===== config.mk =====
export PLATFORM = asap7
export DESIGN_NAME = alu_pipe_hs_flat
export DESIGN_NICKNAME = d
export VERILOG_FILES = /design/src/rtl/alu_pipe_hs_if.sv /design/src/rtl/alu_pipe_hs.sv /design/src/flat_wrapper.sv
export SDC_FILE = /design/constraint.sdc
export NUM_CORES = 1
export LEC_CHECK = 0
export BUFFER_PORTS_ARGS = -buffer_cell BUFx4_ASAP7_75t_R
export CORE_MARGIN = 1
export CORE_UTILIZATION = 61
export CORNER = TC
export DETAILED_ROUTE_END_ITERATION = 12
export GPL_TIMING_DRIVEN = 1
export PLACE_DENSITY_LB_ADDON = 0.3
export SLEW_MARGIN = 20
export SYNTH_ARGS = -nofsm -noshare
export SYNTH_HDL_FRONTEND = slang
export SYNTH_SLANG_ARGS = --single-unit

===== constraint.sdc =====
# times in ps, capacitances in fF
create_clock -name CLK -period 860 [get_ports CLK]
set_clock_uncertainty 10 [all_clocks]
set_input_delay 43 -clock CLK [delete_from_list [all_inputs] [get_ports CLK]]
set_output_delay 43 -clock CLK [all_outputs]
set_load 2 [all_outputs]

===== src/rtl/alu_pipe_hs_if.sv =====
// alu_pipe_hs_if
//   Handshake bundle for alu_pipe_hs: operand/opcode input channel and
//   result/flag output channel.
//   Handshake rule for both channels: a transfer happens on the rising
//   clock edge where valid and ready are both 1. The sender holds its
//   payload stable while valid=1 and ready=0. Ready never depends on
//   the valid of the same channel.
//   Modports:
//     master - command source / result consumer
//              (drives in_valid, A, B, ALU_FUN, out_ready)
//     slave  - the ALU (drives in_ready, out_valid, ALU_OUT, carry, ovf,
//              zero, err)
interface alu_pipe_hs_if #(
    parameter int WIDTH = 8
);
    logic               in_valid;
    logic               in_ready;
    logic [WIDTH-1:0]   A;
    logic [WIDTH-1:0]   B;
    logic [3:0]         ALU_FUN;
    logic               out_valid;
    logic               out_ready;
    logic [2*WIDTH-1:0] ALU_OUT;
    logic               carry;
    logic               ovf;
    logic               zero;
    logic               err;

    modport master (
        output in_valid, A, B, ALU_FUN, out_ready,
        input  in_ready, out_valid, ALU_OUT, carry, ovf, zero, err
    );

    modport slave (
        input  in_valid, A, B, ALU_FUN, out_ready,
        output in_ready, out_valid, ALU_OUT, carry, ovf, zero, err
    );
endinterface


===== src/rtl/alu_pipe_hs.sv =====
// alu_pipe_hs
//   WIDTH-bit ALU with valid/ready on input and output, a one-deep
//   registered result (2*WIDTH bits plus carry/ovf/zero/err flags) and an
//   iterative restoring shift-subtract divider.
//   Ports:
//     CLK        clock, all state on rising edge
//     RST        asynchronous active-high reset
//     bus        alu_pipe_hs_if.slave (input and output channels)
//     state_dbg  FSM state for observation: 0 = IDLE, 1 = DIV
//   All single-cycle ops load the result register on the accept edge.
//   DIV with a non-zero divisor enters the DIV state and loads the result
//   WIDTH edges later; in_ready is held low throughout.
module alu_pipe_hs #(
    parameter int WIDTH  = 8,
    parameter bit DIV_EN = 1'b1
) (
    input  logic          CLK,
    input  logic          RST,
    alu_pipe_hs_if.slave  bus,
    output logic          state_dbg
);
    localparam int RW = 2 * WIDTH;
    localparam int CW = $clog2(WIDTH) + 1;

    typedef enum logic {IDLE = 1'b0, DIV = 1'b1} state_e;

    state_e           state_q, state_d;
    logic             out_valid_q, out_valid_d;
    logic [RW-1:0]    result_q, result_d;
    logic             carry_q, carry_d;
    logic             ovf_q, ovf_d;
    logic             zero_q, zero_d;
    logic             err_q, err_d;
    logic [WIDTH-1:0] rem_q, rem_d;
    logic [WIDTH-1:0] quo_q, quo_d;
    logic [WIDTH-1:0] dvs_q, dvs_d;
    logic [CW-1:0]    cnt_q, cnt_d;

    // single-cycle datapath
    logic [WIDTH:0]   sum;
    logic [WIDTH-1:0] diff;
    logic [RW-1:0]    prod;
    logic [RW-1:0]    op_res;
    logic             op_carry, op_ovf, op_err, div_start;

    // divider step
    logic [WIDTH:0]   rem_sh;
    logic [WIDTH-1:0] rem_nx, quo_nx;

    logic in_ready, accept;

    // RST gates in_ready so nothing is accepted while reset is held.
    assign in_ready = !RST && (state_q == IDLE) && (!out_valid_q || bus.out_ready);
    assign accept   = bus.in_valid && in_ready;

    always_comb begin
        sum       = {1'b0, bus.A} + {1'b0, bus.B};
        diff      = bus.A - bus.B;
        prod      = {{WIDTH{1'b0}}, bus.A} * {{WIDTH{1'b0}}, bus.B};
        op_res    = '0;
        op_carry  = 1'b0;
        op_ovf    = 1'b0;
        op_err    = 1'b0;
        div_start = 1'b0;
        case (bus.ALU_FUN)
            4'b0000: begin
                op_res   = {{(WIDTH-1){1'b0}}, sum};
                op_carry = sum[WIDTH];
                // operands of equal sign giving a result of the other sign
                op_ovf   = (bus.A[WIDTH-1] == bus.B[WIDTH-1]) &&
                           (sum[WIDTH-1] != bus.A[WIDTH-1]);
            end
            4'b0001: begin
                op_res   = {{WIDTH{1'b0}}, diff};
                op_carry = (bus.A < bus.B);
                op_ovf   = (bus.A[WIDTH-1] != bus.B[WIDTH-1]) &&
                           (diff[WIDTH-1] != bus.A[WIDTH-1]);
            end
            4'b0010: op_res = prod;
            4'b0011: begin
                if (!DIV_EN) begin
                    op_err = 1'b1;
                end else if (bus.B == '0) begin
                    op_res = {bus.A, {WIDTH{1'b1}}};
                    op_err = 1'b1;
                end else begin
                    div_start = 1'b1;
                end
            end
            4'b0100: op_res = {{WIDTH{1'b0}}, bus.A & bus.B};
            4'b0101: op_res = {{WIDTH{1'b0}}, bus.A | bus.B};
            4'b0110: op_res = {{WIDTH{1'b0}}, ~(bus.A & bus.B)};
            4'b0111: op_res = {{WIDTH{1'b0}}, ~(bus.A | bus.B)};
            4'b1000: op_res = '0;
            4'b1001: op_res = (bus.A == bus.B) ? RW'(1) : '0;
            4'b1010: op_res = (bus.A > bus.B)  ? RW'(2) : '0;
            4'b1011: op_res = (bus.A < bus.B)  ? RW'(3) : '0;
            4'b1100: op_res = {{WIDTH{1'b0}}, bus.A >> 1};
            4'b1101: op_res = {{WIDTH{1'b0}}, bus.A << 1};
            4'b1110: op_res = {{WIDTH{1'b0}}, bus.B >> 1};
            default: op_res = {{WIDTH{1'b0}}, bus.B << 1};
        endcase
    end

    // One restoring iteration: shift the next dividend bit into the
    // partial remainder and subtract the divisor when it fits. The
    // remainder entering a step is below the divisor, so after the shift
    // it needs one extra bit, and after the conditional subtract it fits
    // back into WIDTH bits.
    always_comb begin
        rem_sh = {rem_q, quo_q[WIDTH-1]};
        quo_nx = {quo_q[WIDTH-2:0], 1'b0};
        rem_nx = rem_sh[WIDTH-1:0];
        if (rem_sh >= {1'b0, dvs_q}) begin
            rem_nx    = rem_sh[WIDTH-1:0] - dvs_q;
            quo_nx[0] = 1'b1;
        end
    end

    always_comb begin
        state_d     = state_q;
        out_valid_d = out_valid_q;
        result_d    = result_q;
        carry_d     = carry_q;
        ovf_d       = ovf_q;
        zero_d      = zero_q;
        err_d       = err_q;
        rem_d       = rem_q;
        quo_d       = quo_q;
        dvs_d       = dvs_q;
        cnt_d       = cnt_q;

        if (out_valid_q && bus.out_ready) begin
            out_valid_d = 1'b0;
        end

        case (state_q)
            IDLE: begin
                if (accept) begin
                    if (div_start) begin
                        state_d = DIV;
                        rem_d   = '0;
                        quo_d   = bus.A;
                        dvs_d   = bus.B;
                        cnt_d   = '0;
                    end else begin
                        result_d    = op_res;
                        carry_d     = op_carry;
                        ovf_d       = op_ovf;
                        err_d       = op_err;
                        zero_d      = (op_res == '0);
                        out_valid_d = 1'b1;
                    end
                end
            end
            default: begin
                rem_d = rem_nx;
                quo_d = quo_nx;
                cnt_d = cnt_q + 1'b1;
                if (cnt_q == CW'(WIDTH - 1)) begin
                    state_d     = IDLE;
                    result_d    = {rem_nx, quo_nx};
                    carry_d     = 1'b0;
                    ovf_d       = 1'b0;
                    err_d       = 1'b0;
                    zero_d      = ({rem_nx, quo_nx} == '0);
                    out_valid_d = 1'b1;
                end
            end
        endcase
    end

    always_ff @(posedge CLK or posedge RST) begin
        if (RST) begin
            state_q     <= IDLE;
            out_valid_q <= 1'b0;
            result_q    <= '0;
            carry_q     <= 1'b0;
            ovf_q       <= 1'b0;
            zero_q      <= 1'b0;
            err_q       <= 1'b0;
            rem_q       <= '0;
            quo_q       <= '0;
            dvs_q       <= '0;
            cnt_q       <= '0;
        end else begin
            state_q     <= state_d;
            out_valid_q <= out_valid_d;
            result_q    <= result_d;
            carry_q     <= carry_d;
            ovf_q       <= ovf_d;
            zero_q      <= zero_d;
            err_q       <= err_d;
            rem_q       <= rem_d;
            quo_q       <= quo_d;
            dvs_q       <= dvs_d;
            cnt_q       <= cnt_d;
        end
    end

    assign bus.in_ready  = in_ready;
    assign bus.out_valid = out_valid_q;
    assign bus.ALU_OUT   = result_q;
    assign bus.carry     = carry_q;
    assign bus.ovf       = ovf_q;
    assign bus.zero      = zero_q;
    assign bus.err       = err_q;
    assign state_dbg     = (state_q == DIV);
endmodule

===== src/flat_wrapper.sv =====
// flat-port wrapper written by rule: the top's interface ports become plain ports
module alu_pipe_hs_flat 
#(
    parameter int WIDTH  = 8,
    parameter bit DIV_EN = 1'b1
)
  (CLK, RST, state_dbg, bus_in_valid, bus_A, bus_B, bus_ALU_FUN, bus_out_ready, bus_in_ready, bus_out_valid, bus_ALU_OUT, bus_carry, bus_ovf, bus_zero, bus_err);
  alu_pipe_hs_if #(.WIDTH(WIDTH)) bus_i ();
  input  logic CLK;
  input  logic RST;
  output logic state_dbg;
  input wire logic [$bits(bus_i.in_valid)-1:0] bus_in_valid;
  input wire logic [$bits(bus_i.A)-1:0] bus_A;
  input wire logic [$bits(bus_i.B)-1:0] bus_B;
  input wire logic [$bits(bus_i.ALU_FUN)-1:0] bus_ALU_FUN;
  input wire logic [$bits(bus_i.out_ready)-1:0] bus_out_ready;
  output wire logic [$bits(bus_i.in_ready)-1:0] bus_in_ready;
  output wire logic [$bits(bus_i.out_valid)-1:0] bus_out_valid;
  output wire logic [$bits(bus_i.ALU_OUT)-1:0] bus_ALU_OUT;
  output wire logic [$bits(bus_i.carry)-1:0] bus_carry;
  output wire logic [$bits(bus_i.ovf)-1:0] bus_ovf;
  output wire logic [$bits(bus_i.zero)-1:0] bus_zero;
  output wire logic [$bits(bus_i.err)-1:0] bus_err;
  assign bus_i.in_valid = bus_in_valid;
  assign bus_i.A = bus_A;
  assign bus_i.B = bus_B;
  assign bus_i.ALU_FUN = bus_ALU_FUN;
  assign bus_i.out_ready = bus_out_ready;
  assign bus_in_ready = bus_i.in_ready;
  assign bus_out_valid = bus_i.out_valid;
  assign bus_ALU_OUT = bus_i.ALU_OUT;
  assign bus_carry = bus_i.carry;
  assign bus_ovf = bus_i.ovf;
  assign bus_zero = bus_i.zero;
  assign bus_err = bus_i.err;
  alu_pipe_hs #(.WIDTH(WIDTH), .DIV_EN(DIV_EN)) u_core (.CLK(CLK), .RST(RST), .bus(bus_i), .state_dbg(state_dbg));
endmodule

# --- Word-level counts from Yosys, hierarchy flattened ---
# Index checks and enable logic that the tools add are counted.
op_classes:
  n_bitwise: 5
  n_reduce_logical: 18
  muxes: 49
  n_lt_le_gt_ge: 3
  mul: 1
  eq_ne: 22
  add_sub_neg: 4
op_table:
  columns: ["cell", "n"]
  rows:
  - ["16-bit one-hot mux with 15 select lines", 1]
  - ["16-bit 2-to-1 mux", 5]
  - ["8-bit 2-to-1 mux", 7]
  - ["16-bit logical NOT", 2]
  - ["1-bit 2-to-1 mux", 29]
  - ["4-bit equality test (second input constant)", 7]
  - ["4-bit by 3-bit equality test with 1-bit output (second input constant)", 5]
  - ["8-bit by 8-bit multiplier with 16-bit output", 1]
  - ["8-bit inverter", 2]
  - ["8-bit subtractor", 2]
  - ["4-bit 2-to-1 mux", 3]
  - ["8-bit by 8-bit adder with 9-bit output", 1]
  - ["9-bit by 8-bit greater-or-equal comparator with 1-bit output", 1]
  - ["8-bit bitwise AND", 1]
  - ["4-bit by 2-bit equality test with 1-bit output (second input constant)", 2]
  - ["8-bit equality test", 1]
  - ["8-bit greater-than comparator", 1]
  - ["8-bit logical NOT", 1]
  - ["8-bit < comparator", 1]
  - ["8-bit bitwise OR", 1]
  - ["1-bit logical AND", 6]
  - ["3-bit AND reduction", 2]
  - ["4-bit by 1-bit adder with 4-bit output (second input constant)", 1]
  - ["4-bit by 1-bit equality test with 1-bit output (second input constant)", 1]
  - ["other kinds (12)", 18]
totals:
  register_bits: 50
  inputBits: 24
  word_cells: 113
  out_inout_bits: 23

# --- Logic depth before layout (Yosys ltp) ---
# Gate-level depths: netlist of the first run.
logic_depth:
  ltp_word: 7
  ltp_mapped: 20
  depth_no_buf: 19

# --- Least setup slack after synthesis of the first run ---
# No wires, ideal clock.
synth_path:
  path_kind: "input to register"
  start: "in bus_A[3]"
  end: "reg u_core.result_q[14] (netlist: u_core.bus.ALU_OUT[14])"
  path_slack_ps: 136.1
  setup_time_ps: 8.7
  t_arrival_ps: 705.3
  t_required_ps: 841.3
  path_stages: 18
  path_buffers: 2
  cell_sequence: "BUFx3 -> BUFx2 -> AND2x2 -> XNOR2x2 -> XNOR2x2 -> FAx1 -> INVx1 -> FAx1 -> INVx1 -> FAx1 -> OA211x2 -> OR2x2 -> OR5x1 -> AO32x1 -> OA211x2 -> XNOR2x1 -> AO32x1 -> AO221x1"
synth_between:
  elab_chain_len: 5
synth_rtl:
  columns: ["element", "line", "text"]
  rows:
  - ["from (decl)", "flat_wrapper.sv:13", "input wire logic [$bits(bus_i.A)-1:0] bus_A;"]
  - ["8-bit by 8-bit multiplier with 16-bit output", "alu_pipe_hs.sv:59", "prod = {{WIDTH{1'b0}}, bus.A} * {{WIDTH{1'b0}}, bus.B};"]
  - ["16-bit one-hot mux with 15 select lines", "alu_pipe_hs.sv:65", "case (bus.ALU_FUN)"]
  - ["16-bit 2-to-1 mux", "alu_pipe_hs.sv:140", "if (div_start) begin"]
  - ["16-bit 2-to-1 mux", "alu_pipe_hs.sv:139", "if (accept) begin"]
  - ["16-bit 2-to-1 mux", "alu_pipe_hs.sv:137", "case (state_q)"]
  - ["to (signal assigned)", "alu_pipe_hs.sv:189", "result_q <= result_d;"]
  - ["to (decl)", "alu_pipe_hs.sv:29", "logic [RW-1:0] result_q, result_d;"]
# Every way passes these cells. The select of a mux whose other input is x is not followed.
# A chain may end at the register's enable or synchronous reset.

# --- Worst setup path in the final report of the first run ---
layout_path:
  start: "in bus_A[2]"
  end: "reg u_core.result_q[14] (netlist: u_core.bus.ALU_OUT[14])"
# Same word-level chain as after synthesis.

==> reports/results.txt, run 1 <==
status -> complete, no violations
RSZ-0062 raised after global routing -> false
Core Region -> 162 um2
final wirelength -> 2.40 mm
WS Path Type -> primary input to flop
Synth Register Bits -> 50
effective utilization at floorplan -> 62.0%
Clock Path Buffers -> 2
Sequential Power Share -> 23.0%
fraction of registers with async set/reset -> 100%
Clk pwr share -> 7.3%
final worst path period share -> 82.0%
Worst Hold Class -> primary input to flop
clock-pin slew on the worst setup and hold paths -> 27 ps
# diodes -> 0
Final Setup Violations -> 0
CP startpoint kind -> primary input
# fillers -> 892
Int Power -> 0.000323 W
syn_area_per_cell -> 0.121 um2
ranking of synthesized cells by area -> DFFASRHQNx1 19%, FAx1 9.0%, AND2x2 7.2%, XNOR2x2 6.9%, NAND2x1 4.7%
drc violations -> 0
iteration-0 DRC count of the detailed router -> 294
sequential fraction of the synthesis area -> 18.9%
area of the multi-input gates -> 71.6 um2
Logic pwr share -> 69.7%
RePlAce Congestion -> 0.669
Worst EP required -> 903 ps
f_max -> 1420 MHz
Sw Pwr -> 0.000251 W
Vias -> 8,007
Final ANT Viol Nets -> 0
critical path capture point type -> flop
worst path arrival time -> 748 ps
Skew-Pair Late Insertion Delay -> 59 ps
vias in the first global route -> 7,413
sw frac -> 43.7%
Top FF cell, synth -> DFFASRHQNx1
Die Y -> 14.8 um
Vias/cell -> 8.20
Resized cells post-CTS -> 0
Yosys cell types -> 52
dpl hpwl -> 1.85 mm
leading area contributor after synthesis -> DFFASRHQNx1
LEAKAGE -> 78.0 nW
Core Rows -> 47
IO buf count -> 46
Slew Limit Fails -> 0
CTS sink cnt -> 50
Seq. cell area -> 19.0 um2
Yosys top cell area share -> 18.9%
Clock H-tree levels -> 2
Period minus WS final -> 705 ps
Max-cap violations -> 0
post-synthesis cell area -> 100 um2
Worst-Margin Slew -> 225 ps
Num CTS Buffers -> 5
critical path peak fanout -> 18
Die Area -> 220 um2
Root Buffer -> BUFx4
Gate Count Post-Synth -> 827
synth warn -> 1
largest net degree at the start of global routing -> 52
io pins -> 47
CTS tree -> built
Rel. slew slack -> 29.6%
pwr dens -> 5380 mW/mm2
worst reg-to-reg setup slack -> 275 ps
Final Hold Viols -> 0
area growth from synthesis to layout -> 6.29%
DR pass1 iterations -> 4
Max VDD drop -> 0.00193 V
global-route wire length before repair -> 3.78 mm
share of layout cells above drive strength 1 -> 37.4%
Die W -> 14.8 um
final-stage net count -> 949
final core occ -> 65.9%
Total Neg Setup Slack -> 0 ps
GRT overflow -> 0
Avg WL per Cell -> 2.45 um
GRT Util Overall -> 13.0%
## power by group through the flow
| stage | logic, W | clock network, W | registers (W) |
|---|---|---|---|
| finish | 0.000399 | 0.0000419 | 0.000132 |
| global route | 0.000415 | 0.0000435 | 0.000134 |
| CTS | 0.000398 | 0.0000419 | 0.000132 |
| detailed placement | 0.000397 | 0 | 0.000134 |
| global placement | 0.000392 | 0 | 0.000133 |
| floorplan | 0.000340 | 0 | 0.000130 |
## final timing paths
path                                       startpoint                     end  cells after the start
worst max-delay path                         bus_A[2]  u_core.bus.ALU_OUT[14]                     17
worst min-delay path                     bus_in_valid          u_core.bus.err                      2
worst max register to register        u_core.dvs_q[0]         u_core.bus.zero                     16
worst min register to register  u_core.bus.ALU_OUT[8]   u_core.bus.ALU_OUT[8]                      1
max in group asynchronous                         RST         u_core.cnt_q[0]                      2
min in group asynchronous                         RST   u_core.bus.ALU_OUT[8]                      2
## critical path, cell delays in order
cell and delay [ps]:
BUFx4 38, AND2x2 33, FAx1 41, INVx1 22, FAx1 42, INVx1 20
FAx1 48, INVx1 22, FAx1 123, OA211x2 77, OR2x2 28, OR5x1 46
AO32x1 31, OA211x2 39, XNOR2x1 24, AO32x1 33, AO221x1 29
## through the flow
| stage | cell area (um2) | hold slack [ps] | power (W) | worst slack, ps | std cells |
|---|---|---|---|---|---|
| after floorplan | 102 | 29.8 | 0.000470 | 136 | 876 |
| after global placement | 106 | 47.6 | 0.000525 | 110 | 966 |
| after detailed placement | 106 | 47.2 | 0.000531 | 99.0 | 966 |
| after CTS | 107 | 0.819 | 0.000572 | 161 | 975 |
| after global routing | 107 | 1.40 | 0.000592 | 138 | 976 |
| final | 107 | 4.91 | 0.000573 | 155 | 976 |
## cell type report
class                   count  area share [%]
multi-input cells         610            67.2
well taps                  94            2.57
repair buffers             50            4.70
clock buffers               8           0.903
inverters                 114            4.79
flip-flops and latches     50            17.8
tie cells                  50            2.05
## cell usage in the layout, fill, tap and decap left out, drive strengths merged, types with 2 or more instances in the layout
| master | n |
|---|---|
| AND2 | 84 |
| AND3 | 23 |
| AND4 | 13 |
| AND5 | 7 |
| AO21 | 36 |
| AO22 | 5 |
| AO221 | 12 |
| AO32 | 23 |
| AOI21 | 14 |
| AOI211 | 5 |
| AOI22 | 7 |
| AOI221 | 2 |
| BUF | 58 |
| DFFASRHQN | 50 |
| FA | 44 |
| INV | 114 |
| MAJ | 28 |
| NAND2 | 56 |
| NAND3 | 2 |
| NOR2 | 25 |
| NOR3 | 3 |
| OA21 | 27 |
| OA211 | 28 |
| OA22 | 3 |
| OAI21 | 10 |
| OAI22 | 10 |
| OR2 | 27 |
| OR3 | 34 |
| OR4 | 16 |
| OR5 | 4 |
| TIEHI | 50 |
| XNOR2 | 46 |
| XOR2 | 12 |
## sequential cells by signal, indices dropped and copies added, names as in the netlist
signal,flops
u_core.bus.ALU_OUT,16
u_core.bus.zero,1
u_core.quo_q,8
u_core.dvs_q,8
u_core.state_dbg,1
u_core.bus.err,1
u_core.bus.out_valid,1
u_core.bus.ovf,1
u_core.bus.carry,1
u_core.rem_q,8
u_core.cnt_q,4
## synth_stat cells, types with 4 or more instances
| master | instances |
|---|---|
| OA211x2 | 28 |
| AO22x1 | 5 |
| OR4x1 | 15 |
| AOI21x1 | 14 |
| AOI22x1 | 7 |
| AND4x1 | 13 |
| FAx1 | 44 |
| OR3x1 | 33 |
| OA21x2 | 27 |
| AND2x2 | 82 |
| AO221x1 | 12 |
| OAI22x1 | 10 |
| XOR2x2 | 12 |
| INVx1 | 107 |
| AND3x1 | 23 |
| MAJx2 | 28 |
| OR2x2 | 27 |
| DFFASRHQNx1 | 50 |
| NOR2x1 | 23 |
| AO21x1 | 35 |
| BUFx2 | 38 |
| AOI211x1 | 5 |
| XNOR2x2 | 43 |
| AO32x1 | 23 |
| OR5x1 | 4 |
| BUFx3 | 8 |
| NAND2x1 | 54 |
| AND5x1 | 6 |
| INVx2 | 6 |
| OAI21x1 | 10 |
## routing by layer
layer / wire length, um / part of all wire, % / track usage [%]
M4: 356 / 15 / 3.84
M3: 1230 / 51 / 27.6
M5: 76 / 3.2 / 3.23
M2: 723 / 30 / 28.7
M7: 0 / 0 / 0
M6: 4 / 0.17 / 0
## repair_timing
action | 4_1_cts | 5_1_grt
endpoints found under the hold margin | 1 | 1
hold buffers | 1 | 1
setup buffers | 0 | 0
## logic make-up after synthesis
logic type                 after synthesis  share of synthesized area [%]
AOI/OAI and AO/OA                      186                           22.1
adders and majority gates               72                           12.6
buffers and inverters                  166                           9.62
and+or+nand+nor                        294                           27.4
other                                    1                         0.0436
xor gates and xnor gates                58                           9.32
DFF                                     50                           18.9
Note: power is estimated with default switching activity, not from simulation.
==> inputs of run 2 (changes only) <==
==> constraint.sdc (replaced) <==
# times in ps, capacitances in fF
create_clock -name CLK -period 710 [get_ports CLK]
set_clock_uncertainty 10 [all_clocks]
set_input_delay 35.5 -clock CLK [delete_from_list [all_inputs] [get_ports CLK]]
set_output_delay 35.5 -clock CLK [all_outputs]
set_load 2 [all_outputs]
==> reports/results.txt, run 2 (synthesis gave the netlist of run 1 again) <==
GRT overflow -> 0 (unchanged)
# diodes -> 0 (unchanged)
global-route wire length before repair -> 3.83 mm (+1.4%)
final core occ -> 67.5% (+1.6 points)
Worst Hold Class -> primary input to flop
final worst path period share -> 93.6%
Die W -> 14.8 um (unchanged)
Max-cap violations -> 0 (unchanged)
Die Y -> 14.8 um (unchanged)
Reg2Reg Launch Point -> u_core.dvs_q[0]
worst slack at placement -> -11.4 ps (-110 ps)
Logic pwr share -> 69.6% (about the same)
LEAKAGE -> 81.1 nW (+4.0%)
Clock H-tree levels -> 2 (unchanged)
Period minus WS final -> 665 ps
Avg WL per Cell -> 2.46 um (+0.36%)
DR pass1 iterations -> 6 (+2)
critical path capture point type -> flop
IO buf count -> 46 (unchanged)
Clock Path Buffers -> 2 (unchanged)
Resized cells post-CTS -> 0 (unchanged)
CP startpoint kind -> primary input
status -> complete, no violations
dpl hpwl -> 1.96 mm (+6.0%)
CTS sink cnt -> 50 (unchanged)
share of layout cells above drive strength 1 -> 39.4% (+2.0 points)
Rel. slew slack -> 35.3% (+5.7 points)
pwr dens -> 6490 mW/mm2 (+21%)
drc violations -> 0 (unchanged)
RSZ-0062 raised after global routing -> false
critical path peak fanout -> 11 (-7)
io pins -> 47 (unchanged)
largest net degree at the start of global routing -> 51 (-1.9%)
worst path arrival time -> 709 ps (-39 ps)
commonest non-fill, non-tap cells in the layout -> 107 x INVx1, 82 x AND2x2, 54 x NAND2x1, 51 x BUFx4
sw frac -> 44.0% (+0.30 points)
Int Power -> 0.000396 W (+23%)
Final Hold Viols -> 0 (unchanged)
Setup crit start -> bus_B[5]
final instance area -> 109 um2 (+2.4%)
Worst-Margin Slew -> 207 ps (-18.3 ps)
Vias -> 8,187 (+2.2%)
final wirelength -> 2.48 mm (+3.3%)
Final WS setup -> 45.5 ps (-109 ps)
Core Region -> 162 um2 (unchanged)
Core Rows -> 47 (unchanged)
RePlAce Congestion -> 0.672 (+0.46%)
most common cell after layout, fill and taps aside -> INVx1
iteration-0 DRC count of the detailed router -> 324 (+10%)
GRT Util Overall -> 13.4% (+0.34 points)
Root Buffer -> BUFx4
Die Area -> 220 um2 (unchanged)
Final Setup Violations -> 0 (unchanged)
Final ANT Viol Nets -> 0 (unchanged)
area growth from synthesis to layout -> 8.81%
effective utilization at floorplan -> 62.0% (unchanged)
Clk pwr share -> 7.1% (-0.2 points)
Max VDD drop -> 0.00204 V (+6.0%)
vias in the first global route -> 7,660 (+3.3%)
Num CTS Buffers -> 5 (unchanged)
f_max -> 1500 MHz
Slew Limit Fails -> 0 (unchanged)
Sw Pwr -> 0.000311 W (+24%)
Sequential Power Share -> 23.3% (+0.3 points)
Worst EP required -> 754 ps (-148 ps)
max reg flops -> 16 (unchanged)
final-stage net count -> 978 (+3.1%)
WS Path Type -> primary input to flop
worst hold start -> bus_B[5]
Placement Cell Area -> 108 um2 (+2.3%)
CTS tree -> built
Skew-Pair Late Insertion Delay -> 59 ps (about the same)
Vias/cell -> 8.15 (-0.70%)
clock-pin slew on the worst setup and hold paths -> 29 ps (+2 ps)
## run 2: changes by cell type in the layout (fill, tap and decap cells not counted)
cell / previous run / this run
BUFx3: 2 / 30
BUFx10: 1 / 0
BUFx8: 1 / 2
INVx5: 0 / 1
## run 2: area by class of cell
type | instances | area (um2)
Clock buffer | 7 | 0.860
Multi-Input combinational cell | 610 | 71.6
Inverter | 114 | 5.10
Sequential cell | 50 | 19.0
Clock inverter | 1 | 0.102
Tie cell | 50 | 2.19
Tap cell | 94 | 2.74
Fill cell | 831 | 52.6
Timing Repair Buffer | 79 | 7.54
## run 2: routing by layer
layer	vias up	track usage, %	wire length [um]
M1	2841	-	-
M2	4484	27.4	721
M3	732	30.3	1340
M4	128	2.52	302
M5	2	4.38	115
M6	0	0	0
M7	-	0	0
## run 2: power by group through the flow
stage	clock network (W)	logic [W]	registers, W
after floorplan	0	0.000411	0.000158
after CTS	0.0000507	0.000489	0.000164
after detailed placement	0	0.000488	0.000166
after global routing	0.0000528	0.000512	0.000166
final	0.0000506	0.000493	0.000165
after global placement	0	0.000479	0.000166
## run 2: final timing paths
kind	end	slack, ps	cells after the start
worst max-delay path	u_core.bus.ALU_OUT[14]	45	17
worst min-delay path	u_core.dvs_q[5]	5	2
worst max register to register	u_core.bus.zero	117	16
worst min register to register	u_core.rem_q[3]	47	1
max in group asynchronous	u_core.rem_q[4]	636	3
min in group asynchronous	u_core.bus.ALU_OUT[0]	16	3
## run 2: per-stage QoR
step | hold slack, ps | setup TNS (ps) | instances | power [W]
floorplan | 22.3 | 0 | 876 | 0.000569
global placement | 45.3 | 0 | 994 | 0.000646
detailed placement | 45.6 | -18.8 | 994 | 0.000655
CTS | 5.10 | 0 | 1005 | 0.000704
global route | 3.71 | 0 | 1005 | 0.000731
finish | 5.36 | 0 | 1005 | 0.000708
## run 2: critical path, stage by stage
cell	delay (ps)
BUFx4	30
AND2x2	29
XNOR2x2	30
XNOR2x2	37
FAx1	41
INVx1	20
FAx1	48
INVx1	23
FAx1	122
OA211x2	57
OR2x2	28
OR5x1	45
AO32x1	31
OA211x2	40
XNOR2x1	26
AO32x1	34
AO221x1	29
## run 2: repair_timing
action                     4_1_cts  5_1_grt
setup endpoints to repair        0        0
hold buffers                     3        0
hold endpoints to repair         2        0
setup buffers                    0        0
==> inputs of run 3 (changes only) <==
--- a/config.mk
+++ b/config.mk
@@ -9,6 +9,7 @@
 export CORE_MARGIN = 1
 export CORE_UTILIZATION = 61
 export CORNER = TC
+export CTS_BUF_LIST = BUFx4_ASAP7_75t_R
 export DETAILED_ROUTE_END_ITERATION = 12
 export GPL_TIMING_DRIVEN = 1
 export PLACE_DENSITY_LB_ADDON = 0.3
==> reports/results.txt, run 3 (synthesis gave the netlist of run 1 again) <==
global-route wire length before repair -> 3.83 mm (-0.13%)
Die Area -> 220 um2 (unchanged)
Rel. slew slack -> 35.9% (+0.64 points)
DRT M2 WL -> 704 um (-2.4%)
Final WS setup -> 47.2 ps (+1.69 ps)
worst reg-to-reg setup slack -> 114 ps (-4 ps)
clock-pin slew on the worst setup and hold paths -> 28 ps (about the same)
M4 Use GR -> 2.56% (+0.035 points)
RSZ-0062 raised after global routing -> false
Root Buffer -> BUFx4
GRT overflow -> 0 (unchanged)
final wirelength -> 2.48 mm (+0.12%)
Clock H-tree levels -> 2 (unchanged)
most common cell after layout, fill and taps aside -> INVx1
CTS tree -> built
Clock Path Buffers -> 2 (unchanged)
Max VDD drop -> 0.00193 V (-5.5%)
placed insts -> 994 (unchanged)
Period minus WS final -> 663 ps (-1.69 ps)
Total Neg Setup Slack -> 0 ps (unchanged)
M4 wire length -> 323 um (+7.0%)
effective utilization at floorplan -> 62.0% (unchanged)
fin cells -> 1,005 (unchanged)
Worst Hold Class -> primary input to flop
WS Path Type -> primary input to flop
Max-cap violations -> 0 (unchanged)
Worst-Margin Slew -> 205 ps (-2.04 ps)
final worst path period share -> 93.4% (-0.24 points)
drc violations -> 0 (unchanged)
io pins -> 47 (unchanged)
status -> complete, no violations
final core occ -> 67.3% (-0.14 points)
final-stage net count -> 978 (unchanged)
worst path arrival time -> 707 ps (-2 ps)
critical path capture point type -> flop
Die W -> 14.8 um (unchanged)
GR M2 Demand/Resource -> 27.3% (-0.099 points)
hold_ws -> 4.94 ps (-0.426 ps)
max reg flops -> 16 (unchanged)
Die Y -> 14.8 um (unchanged)
GRT Util Overall -> 13.4% (about the same)
R2R depth -> 16 (unchanged)
iteration-0 DRC count of the detailed router -> 309 (-4.6%)
most used routing layer -> M3
share of layout cells above drive strength 1 -> 39.4% (unchanged)
critical path peak fanout -> 11 (unchanged)
Vias/cell -> 8.11 (-0.46%)
Skew-Pair Late Insertion Delay -> 60 ps (about the same)
worst stage delay on the critical path -> 122 ps (about the same)
Worst EP required -> 754 ps (about the same)
worst hold stages -> 2 (unchanged)
Final Setup Violations -> 0 (unchanged)
pwr dens -> 6420 mW/mm2 (-1.0%)
# diodes -> 0 (unchanged)
Final ANT Viol Nets -> 0 (unchanged)
Num CTS Buffers -> 5 (unchanged)
R2R Path End -> u_core.bus.zero
Core Region -> 162 um2 (unchanged)
LEAKAGE -> 80.7 nW (-0.46%)
Reg2Reg Launch Point -> u_core.dvs_q[0]
CTS sink cnt -> 50 (unchanged)
GR Util M3 -> 30.2% (-0.068 points)
IO buf count -> 46 (unchanged)
worst slack at placement -> -11.4 ps (unchanged)
vias in the first global route -> 7,645 (-0.20%)
area growth from synthesis to layout -> 8.58%
Avg WL per Cell -> 2.47 um (+0.12%)
commonest non-fill, non-tap cells in the layout -> 107 x INVx1, 82 x AND2x2, 54 x NAND2x1, 51 x BUFx4
Slew Limit Fails -> 0 (unchanged)
dpl hpwl -> 1.96 mm (unchanged)
largest net degree at the start of global routing -> 51 (unchanged)
CP startpoint kind -> primary input
Final Hold Viols -> 0 (unchanged)
CP dominant cell by count -> FAx1
Core Rows -> 47 (unchanged)
M3 WL -> 1.33 mm (-0.45%)
RePlAce Congestion -> 0.672 (unchanged)
Worst path slowest cell -> FAx1
# fillers -> 834 (+0.36%)
worst-path cell chain -> BUFx4, AND2x2, XNOR2x2, XNOR2x2, FAx1, INVx1, FAx1, INVx1, FAx1, OA211x2, OR2x2, OR5x1, AO32x1, OA211x2, XNOR2x1, AO32x1, AO221x1
worst hold start -> bus_B[5]
Hold Path Sink -> u_core.dvs_q[5]
f_max -> 1510 MHz (+0.26%)
Vias -> 8,149 (-0.46%)
DR pass1 iterations -> 6 (unchanged)
Setup Buffers After CTS -> 0 (unchanged)
## run 3: final cells by class
class	instances	area, um2	share of cell area [%]
clock buffer	5	0.510	0.469
multi-input combinational	610	71.6	65.8
inverter	114	5.10	4.69
sequential	50	19.0	17.4
tie	50	2.19	2.01
tap	94	2.74	2.52
clock inverter	3	0.219	0.201
timing repair buffer	79	7.54	6.92
## run 3: power breakdown
group,switching [W],internal (W)
clock network,0.0000283,0.0000145
registers,0.0000371,0.000127
logic,0.000246,0.000246
total,0.000311,0.000388
## run 3: worst max-delay path by stage
stage / startpoint / end / cells past startpoint
6_report: bus_B[5] / u_core.bus.ALU_OUT[14] / 17
5_1_grt: bus_A[5] / u_core.bus.zero / 17
4_1_cts: bus_B[5] / u_core.bus.ALU_OUT[14] / 17
3_5_place_dp: bus_B[5] / u_core.bus.ALU_OUT[14] / 17
3_3_place_gp: bus_B[5] / u_core.bus.ALU_OUT[14] / 17
2_1_floorplan: bus_A[4] / u_core.bus.ALU_OUT[14] / 18
## run 3: stage by stage
step	area [um2]	power (W)
after floorplan	103	0.000569
after global placement	108	0.000646
after detailed placement	108	0.000655
after CTS	109	0.000696
after global routing	109	0.000722
final	109	0.000699
## run 3: what timing repair did
item	CTS	global route
hold buffers	3	0
resized for setup	0	0
hold endpoints to repair	2	0
## run 3: routing by layer
layer / vias up / part of all wire (%)
M1: 2840 / -
M2: 4400 / 28
M3: 771 / 54
M4: 138 / 13
M5: 0 / 4.8
M6: 0 / 0
M7: - / 0
## run 3: critical path, delay by kind of cell
family	cells	cell delay (ps)
AOI/OAI and AO/OA	5	190
xor gates and xnor gates	3	93
and+or+nand+nor	3	101
adders and majority gates	3	211
buffers and inverters	3	73
